`config.mk`:
```
export PLATFORM = asap7
export DESIGN_NAME = uart_tx_arbiter
export DESIGN_NICKNAME = d
export VERILOG_FILES = /design/src/rtl/uart_tx_arbiter.sv
export SDC_FILE = /design/constraint.sdc
export NUM_CORES = 1
export LEC_CHECK = 0
export BUFFER_PORTS_ARGS = -buffer_cell BUFx4_ASAP7_75t_R
export CORE_MARGIN = 2.5
export CORE_UTILIZATION = 45
export CORNER = BC
export CTS_CLUSTER_DIAMETER = 10
export DETAILED_ROUTE_END_ITERATION = 7
export PLACE_DENSITY = 0.75
export SLEW_MARGIN = 20
export SYNTH_ARGS = -nofsm -noshare
export SYNTH_HDL_FRONTEND = slang
export SYNTH_SLANG_ARGS = --single-unit
```
`constraint.sdc`:
```
# times in ps, capacitances in fF
create_clock -name i_clk -period 260 [get_ports i_clk]
set_input_delay 39 -clock i_clk [delete_from_list [all_inputs] [get_ports i_clk]]
set_output_delay 39 -clock i_clk [all_outputs]
set_load 0.5 [all_outputs]
```
`src/rtl/uart_tx_arbiter.sv`:
```
// Round-robin arbiter sharing one uart_tx between N_REQ byte producers.
// Optional macro UART_TX_ARBITER_PACKET_LOCK_EN keeps the grant on one requester until it sends 8'h0A.
module uart_tx_arbiter #(
  parameter int N_REQ   = 4,
  parameter int GRANT_W = $clog2(N_REQ)
) (
  input  logic               i_clk,
  input  logic               i_reset,
  input  logic [N_REQ-1:0]   i_req,
  input  logic [8*N_REQ-1:0] i_data,
  output logic [N_REQ-1:0]   o_ack,
  output logic [N_REQ-1:0]   o_grant,
  output logic               o_active,
  output logic               o_write,
  output logic [7:0]         o_data,
  input  logic               i_busy
);

  // state        | meaning
  // IDLE         | wait for uart_tx to drain, then pick the next requester
  // ISSUE        | first o_write cycle for the latched byte
  // WAIT_BUSY_HI | o_write held until uart_tx reports busy (byte captured)
  // WAIT_BUSY_LO | byte acked, wait for uart_tx to finish shifting
  typedef enum logic [1:0] {IDLE, ISSUE, WAIT_BUSY_HI, WAIT_BUSY_LO} state_t;

  state_t             state_q, state_d;
  logic [GRANT_W-1:0] ptr_q, ptr_d;
  logic [GRANT_W-1:0] idx_q, idx_d;
  logic [N_REQ-1:0]   grant_q, grant_d;
  logic               active_q, active_d;
  logic [7:0]         data_q, data_d;

  logic               found;
  logic [GRANT_W-1:0] sel_idx;
  logic [GRANT_W-1:0] cand_idx;
  int                 cand;
  logic               pick_valid;
  logic [GRANT_W-1:0] pick_idx;

`ifdef UART_TX_ARBITER_PACKET_LOCK_EN
  logic lock_q, lock_d;
`endif

  // First requesting index strictly after the last grant, wrapping modulo N_REQ.
  always_comb begin
    found    = 1'b0;
    sel_idx  = '0;
    cand     = 0;
    cand_idx = '0;
    for (int i = 1; i <= N_REQ; i++) begin
      cand     = (int'(ptr_q) + i) % N_REQ;
      cand_idx = GRANT_W'(cand);
      if (!found && i_req[cand_idx]) begin
        found   = 1'b1;
        sel_idx = cand_idx;
      end
    end
  end

  always_comb begin
    state_d    = state_q;
    ptr_d      = ptr_q;
    idx_d      = idx_q;
    grant_d    = grant_q;
    active_d   = active_q;
    data_d     = data_q;
    pick_valid = found;
    pick_idx   = sel_idx;
    o_write    = 1'b0;
    o_ack      = '0;
`ifdef UART_TX_ARBITER_PACKET_LOCK_EN
    lock_d     = lock_q;
`endif

    case (state_q)
      IDLE: begin
`ifdef UART_TX_ARBITER_PACKET_LOCK_EN
        if (lock_q) begin
          if (i_req[idx_q]) begin
            pick_valid = 1'b1;
            pick_idx   = idx_q;
          end else begin
            lock_d = 1'b0;
          end
        end
`endif
        if (!i_busy && pick_valid) begin
          idx_d    = pick_idx;
          grant_d  = N_REQ'(1) << pick_idx;
          active_d = 1'b1;
          data_d   = i_data[{pick_idx, 3'b000} +: 8];
          state_d  = ISSUE;
        end
      end
      ISSUE: begin
        o_write = 1'b1;
        state_d = WAIT_BUSY_HI;
      end
      WAIT_BUSY_HI: begin
        // uart_tx only samples on its strobe, so busy is the capture indication
        if (i_busy) begin
          o_ack   = grant_q;
          ptr_d   = idx_q;
          state_d = WAIT_BUSY_LO;
`ifdef UART_TX_ARBITER_PACKET_LOCK_EN
          lock_d  = (data_q != 8'h0A);
`endif
        end else begin
          o_write = 1'b1;
        end
      end
      WAIT_BUSY_LO: begin
        if (!i_busy) begin
          grant_d  = '0;
          active_d = 1'b0;
          state_d  = IDLE;
        end
      end
      default: state_d = IDLE;
    endcase

    if (i_reset) begin
      o_write = 1'b0;
      o_ack   = '0;
    end
  end

  always_ff @(posedge i_clk) begin
    if (i_reset) begin
      state_q  <= IDLE;
      ptr_q    <= GRANT_W'(N_REQ - 1);
      idx_q    <= '0;
      grant_q  <= '0;
      active_q <= 1'b0;
      data_q   <= 8'h00;
    end else begin
      state_q  <= state_d;
      ptr_q    <= ptr_d;
      idx_q    <= idx_d;
      grant_q  <= grant_d;
      active_q <= active_d;
      data_q   <= data_d;
    end
  end

`ifdef UART_TX_ARBITER_PACKET_LOCK_EN
  always_ff @(posedge i_clk) begin
    if (i_reset) lock_q <= 1'b0;
    else         lock_q <= lock_d;
  end
`endif

  assign o_grant  = grant_q;
  assign o_active = active_q;
  assign o_data   = data_q;

endmodule

```
==> flow_summary.yaml, run 1 <==
critical_path:
  cp_slowest_cell: "DFFHQNx1"
  critical_path.cell_chain: "INVx1 -> AND3x1 -> AND3x1 -> BUFx4"
  worst_ep_arrival_time_ps: 191
  cp_top_family: "simple AND/OR/NAND/NOR gates"
  cp.required_ps: 221
  end_kind: "output pin"
  critPathKind: "reg -> out"
  setup.worst_path.start_class: "flop"
  crit_fanout: 7
  worst-path-buf-inv: 2
  crit_top_cell: "AND3x1"
  max_stage_delay_ps: 56
pwr:
  switching_power_uw: 90.8
  internal-power_uw: 241
  p_seq_share_pct: 40.2
  vdd_drop_max_uv: 4130
  power_frac_clock_pct: 23.5
  p_sw_share_pct: 27.3
  totalPowerFinal_uw: 332
  p_per_area_nw_per_um2: 13200
  leakagePower_nw: 15.9
  combPwrFrac_pct: 36.4
die:
  die_y_um: 11.4
  die_w_um: 11.4
  core_area_um2: 39.6
  start_util_pct: 47.1
  io_pins: 57
  die-area_um2: 131
  num_rows: 23
synth:
  seq_area_frac_synth_pct: 29.8
  synth_area_leaders: "DFFHQNx1 30%, OA211x2 12%, OA21x2 7.1%, AND2x2 7.0%, AO221x1 7.0%"
  synth_simple_gate_area_share_pct: 20.5
  synth_xor_area_share_pct: 0
  synth_area_leader_cell: "DFFHQNx1"
  synth_seq_cells: 19
  synth_area_um2: 18.6
  synth_comb_area_leader: "compound AO/OA/AOI/OAI gates"
  synth-compound-area-share_pct: 37.2
  syn-instance-count: 152
  synth_cell_types: 26
  ys_warn_count: 1
  yosysTopAreaCellShare_pct: 29.8
  syn_nets: 191
  synth_area_per_cell_um2: 0.122
  synth_fa_ha_area_share_pct: 0
routing:
  drtIter0Drc: 30
  vias: 1584
  wl_per_cell_um: 2.05
  avgViaCountPerCell: 6.31
  firstDrtPassIters: 2
  wirelength_um: 515
  remaining_drc_errors: 0
  ant_nets: 0
sta:
  finalClockSkew_ps: 2.28
  tightest_slew_ps: 106
  setup-violations-final: 0
  max_freq_mhz: 4360
  slew_viol_final: 0
  slew_headroom_pct: 66.8
  min_period_ps: 230
  fin_setup_tns_ps: 0
  finalHoldViolCount: 0
  whs_ps: 15.3
  finalCritPeriodShare_pct: 88.3
  rsz0062_at_grt: "false"
finish:
  utilization_pct: 63.5
  nFillCells: 260
  finish.net_count: 245
  area_growth_syn_to_layout_pct: 34.9
  num_antenna_cells: 0
  drive_above_1_share_pct: 56.1
  seqCellArea_um2: 5.54
  multiInputGateArea_um2: 10.7
  fin_cells: 251
clocking:
  cts_sinks: 19
  postCtsHoldBufs: 0
  cts_repair_resize_count: 0
  clk_latency_ps: 34
  root_buffer: "BUFx2"
  cts_buffers: 3
  clk_pin_slew_ps: 25
  cts_tree: "built"
  cts_max_level: 1
  clock_path_buffers: 2
  cts_setup_buffers: 0
placement:
  dp.cells: 247
  routabilityCongestion: 0.536
  io_buffers: 56
  hpwl_um: 428
global_route:
  grt_pass1_wl_um: 784
  grt_max_degree: 22
  track_usage_pct: 4.61
  grt_overflow: 0
  grt_pass1_vias: 1563
run_status:
  status: "completed"
worst_hold_path:
  hp-class: "in -> reg"
job:
  maxCapViolCount: 0
[sequential cells by signal, indices dropped and copies added (netlist names)]
register	flops
state_q	2
o_data	8
o_active	1
o_grant	4
idx_q	2
ptr_q	2
[metrics by stage]
step	setup WS [ps]	instance area (um^2)
floorplan	75.1	18.6
global placement	53.0	24.7
detailed placement	51.1	24.7
CTS	29.9	25.1
global route	22.8	25.1
finish	30.4	25.1
[cell families (layout without fill, tap and decap cells)]
family | Yosys count | count (layout)
buffers and inverters | 32 | 85
DFF | 19 | 19
and+or+nand+nor | 42 | 42
AOI/OAI and AO/OA | 59 | 59
[final cells by class]
type	instances	area share (%)
Timing Repair Buffer	60	24.4
Inverter	21	3.66
Multi-Input combinational cell	101	42.8
Clock buffer	4	1.80
Tap cell	46	5.34
Sequential cell	19	22.1
[cell usage after synthesis]
cell	number
NAND3x1	1
BUFx2	1
OR2x4	1
NOR2x1	3
AOI221x1	1
OA211x2	19
BUFx6f	6
AO21x1	10
AND4x1	1
OR2x2	2
AO221x1	9
OAI21x1	1
OR4x2	1
OR3x1	3
OAI22x1	4
AND3x1	8
DFFHQNx1	19
AND2x2	15
BUFx3	2
BUFx4f	1
INVx1	21
BUFx8	1
NAND2x1	7
OA21x2	13
AOI21x1	1
AOI211x1	1
[metal layers]
layer / global-route usage (%) / wire length (um) / vias to the layer above
M5: 3.17 / 51 / 0
M2: 8.79 / 180 / 809
M4: 2.45 / 57 / 32
M1: - / - / 648
M7: 0 / 0 / -
M6: 0 / 0 / 0
M3: 8.34 / 226 / 95
[worst register-to-register path: cells and delay by family, from the launching register on]
| family | cells | stage delay (ps) |
|---|---|---|
| buffers and inverters | 1 | 23 |
| AOI/OAI and AO/OA | 4 | 107 |
| and+or+nand+nor | 1 | 9 |
| DFF | 1 | 55 |
[power groups by stage]
| stage | Sequential [mW] | Clock (mW) | Combinational (mW) |
|---|---|---|---|
| 2_1_floorplan | 0.136 | 0 | 0.0855 |
| 3_3_place_gp | 0.138 | 0 | 0.120 |
| 3_5_place_dp | 0.138 | 0 | 0.121 |
| 4_1_cts | 0.133 | 0.0790 | 0.122 |
| 5_1_grt | 0.134 | 0.0821 | 0.126 |
| 6_report | 0.133 | 0.0779 | 0.121 |
[final timing paths]
path               from         end  slack, ps  cells after the start
max reg2reg    ptr_q[0]   o_data[3]         59                      6
min reg2reg  o_grant[1]  o_grant[1]         49                      2
min             i_reset  state_q[1]         15                      2
max          state_q[1]    o_ack[3]         30                      4
[placed cells by master, fill, tap and decap left out]
cell type	netlist	layout
NAND2x1	7	7
AOI211x1	1	1
AO21x1	10	10
OA21x2	13	13
NAND3x1	1	1
BUFx4	0	56
INVx1	21	21
BUFx6f	6	1
AND2x2	15	15
OR3x1	3	3
BUFx3	2	3
BUFx12	0	1
AND3x1	8	8
OR2x4	1	1
OA211x2	19	19
AND4x1	1	1
OR2x2	2	2
BUFx2	1	3
OR4x2	1	1
DFFHQNx1	19	19
OAI21x1	1	1
AOI221x1	1	1
OAI22x1	4	4
AO221x1	9	9
NOR2x1	3	3
AOI21x1	1	1
Power figures use the tool's default switching activity.
==> run 2: changes to the inputs <==
CORE_UTILIZATION = 39   (was 45)
CTS_BUF_LIST = BUFx8_ASAP7_75t_R   (was default)
PLACE_DENSITY = 0.67   (was 0.75)
==> flow_summary.yaml, run 2 (same netlist as run 1, synthesis figures left out) <==
finish:
  largest_reg_flops: 8
  final_common_cell: "BUFx4"
  num_antenna_cells: 0
  final_cell_mix: "56 x BUFx4, 21 x INVx1, 19 x OA211x2, 19 x DFFHQNx1, 15 x AND2x2"
  multiInputGateArea_um2: 10.7
  drive_above_1_share_pct: 55.9
  area_growth_syn_to_layout_pct: 35.2
  nFillCells: 233
  seqCellArea_um2: 5.54
  finish.net_count: 244
worst_hold_path:
  hold_end: "state_q[1]"
  whs_path_depth: 2
  hp-start: "i_reset"
  hp-class: "in -> reg"
routing:
  vias: 1635
  firstDrtPassIters: 4
  wl_m4_um: 77
  ant_nets: 0
  wirelength_um: 526
  drtIter0Drc: 37
  wl_m2_um: 179
  avgViaCountPerCell: 6.49
  m3_wirelength_um: 222
  remaining_drc_errors: 0
  wl_per_cell_um: 2.09
critical_path:
  rr_endpoint: "o_data[5]"
  worstReg2RegStart: "ptr_q[0]"
  cp.required_ps: 221
  critPathKind: "reg -> out"
  reg2reg_slack_ps: 52
  crit_fanout: 7
  setup.worst_path.start_class: "flop"
  end_kind: "output pin"
  crit_path_start: "state_q[1]"
  worst_ep_arrival_time_ps: 186
  reg2reg_depth: 5
die:
  num_rows: 24
  die_y_um: 11.9
  start_util_pct: 41.9
  core_area_um2: 44.4
  die-area_um2: 142
  io_pins: 57
  die_w_um: 11.9
placement:
  hpwl_um: 434
  io_buffers: 56
  routabilityCongestion: 0.512
global_route:
  grt_max_degree: 22
  grt_pass1_vias: 1550
  grt_overflow: 0
  grt_pass1_wl_um: 787
  track_usage_pct: 4.47
sta:
  rsz0062_at_grt: "false"
  slew_viol_final: 0
  min_period_ps: 225
  finalClockSkew_ps: 1.83
  setup-violations-final: 0
  tightest_slew_ps: 100
  slew_headroom_pct: 68.6
  max_freq_mhz: 4440
  finalCritPeriodShare_pct: 86.6
  fin_setup_tns_ps: 0
  finalHoldViolCount: 0
clocking:
  cts_buffers: 3
  clk_pin_slew_ps: 11
  clock_path_buffers: 2
  cts_tree: "built"
  cts_repair_resize_count: 0
  clk_latency_ps: 34
  root_buffer: "BUFx8"
  cts_max_level: 1
  cts_sinks: 19
  postCtsHoldBufs: 0
  cts_setup_buffers: 0
pwr:
  leakagePower_nw: 15.9
  vdd_drop_max_uv: 3910
  p_per_area_nw_per_um2: 13700
  totalPowerFinal_uw: 346
job:
  maxCapViolCount: 0
run_status:
  status: "completed"
## run 2: cell count changes in the layout (fill, tap and decap cells not counted)
| cell | change |
|---|---|
| INVx2 | +1 |
| BUFx6f | -1 |
| BUFx2 | -3 |
| BUFx12 | -1 |
| BUFx8 | +3 |
## run 2: metrics by stage
step | util [%] | setup slack, ps | cells | hold WS, ps | instance area [um^2]
final | 56.6 | 34.9 | 252 | 18.5 | 25.2
after global routing | 56.6 | 29.8 | 252 | 18.6 | 25.2
after CTS | 56.6 | 35.3 | 252 | 18.2 | 25.2
after detailed placement | 55.3 | 42.3 | 248 | 48.5 | 24.6
after global placement | 55.3 | 45.4 | 248 | 48.2 | 24.6
after floorplan | - | 75.1 | 152 | 34.8 | 18.6
## run 2: worst max-delay path, cell delays in order, from the launching register on
cell and delay (ps):
DFFHQNx1 52, INVx1 23, AND3x1 37, AND3x1 21
BUFx4 18
## run 2: metal layers
metal  track usage, %  share of wire (%)  vias to the layer above
M4               3.14                 15                       30
M1                  -                  -                      646
M6                  0                  0                        0
M7                  0                  0                        -
M5               2.38                8.7                        0
M2               8.23                 34                      842
M3               8.25                 42                      117
## run 2: power breakdown
group	switching, mW	total [mW]	leakage, nW	internal [mW]
Sequential	0.00786	0.134	3.01	0.127
Clock	0.0386	0.0922	0.489	0.0536
Combinational	0.0468	0.119	12.4	0.0725
Total	0.0932	0.346	15.9	0.253
## run 2: worst max-delay path by stage
stage / to / slack [ps]
CTS: o_ack[0] / 35
global placement: o_data[7] / 45
floorplan: o_data[0] / 75
finish: o_ack[0] / 35
global route: o_ack[3] / 30
detailed placement: o_data[7] / 42
## run 2: area by class of cell
| cell class | count | area share (%) |
|---|---|---|
| clock buffers | 3 | 2.09 |
| multi-input cells | 101 | 42.7 |
| repair buffers | 59 | 23.8 |
| inverters | 21 | 3.65 |
| flip-flops and latches | 19 | 22.0 |
| clock inverters | 1 | 0.232 |
| well taps | 48 | 5.56 |
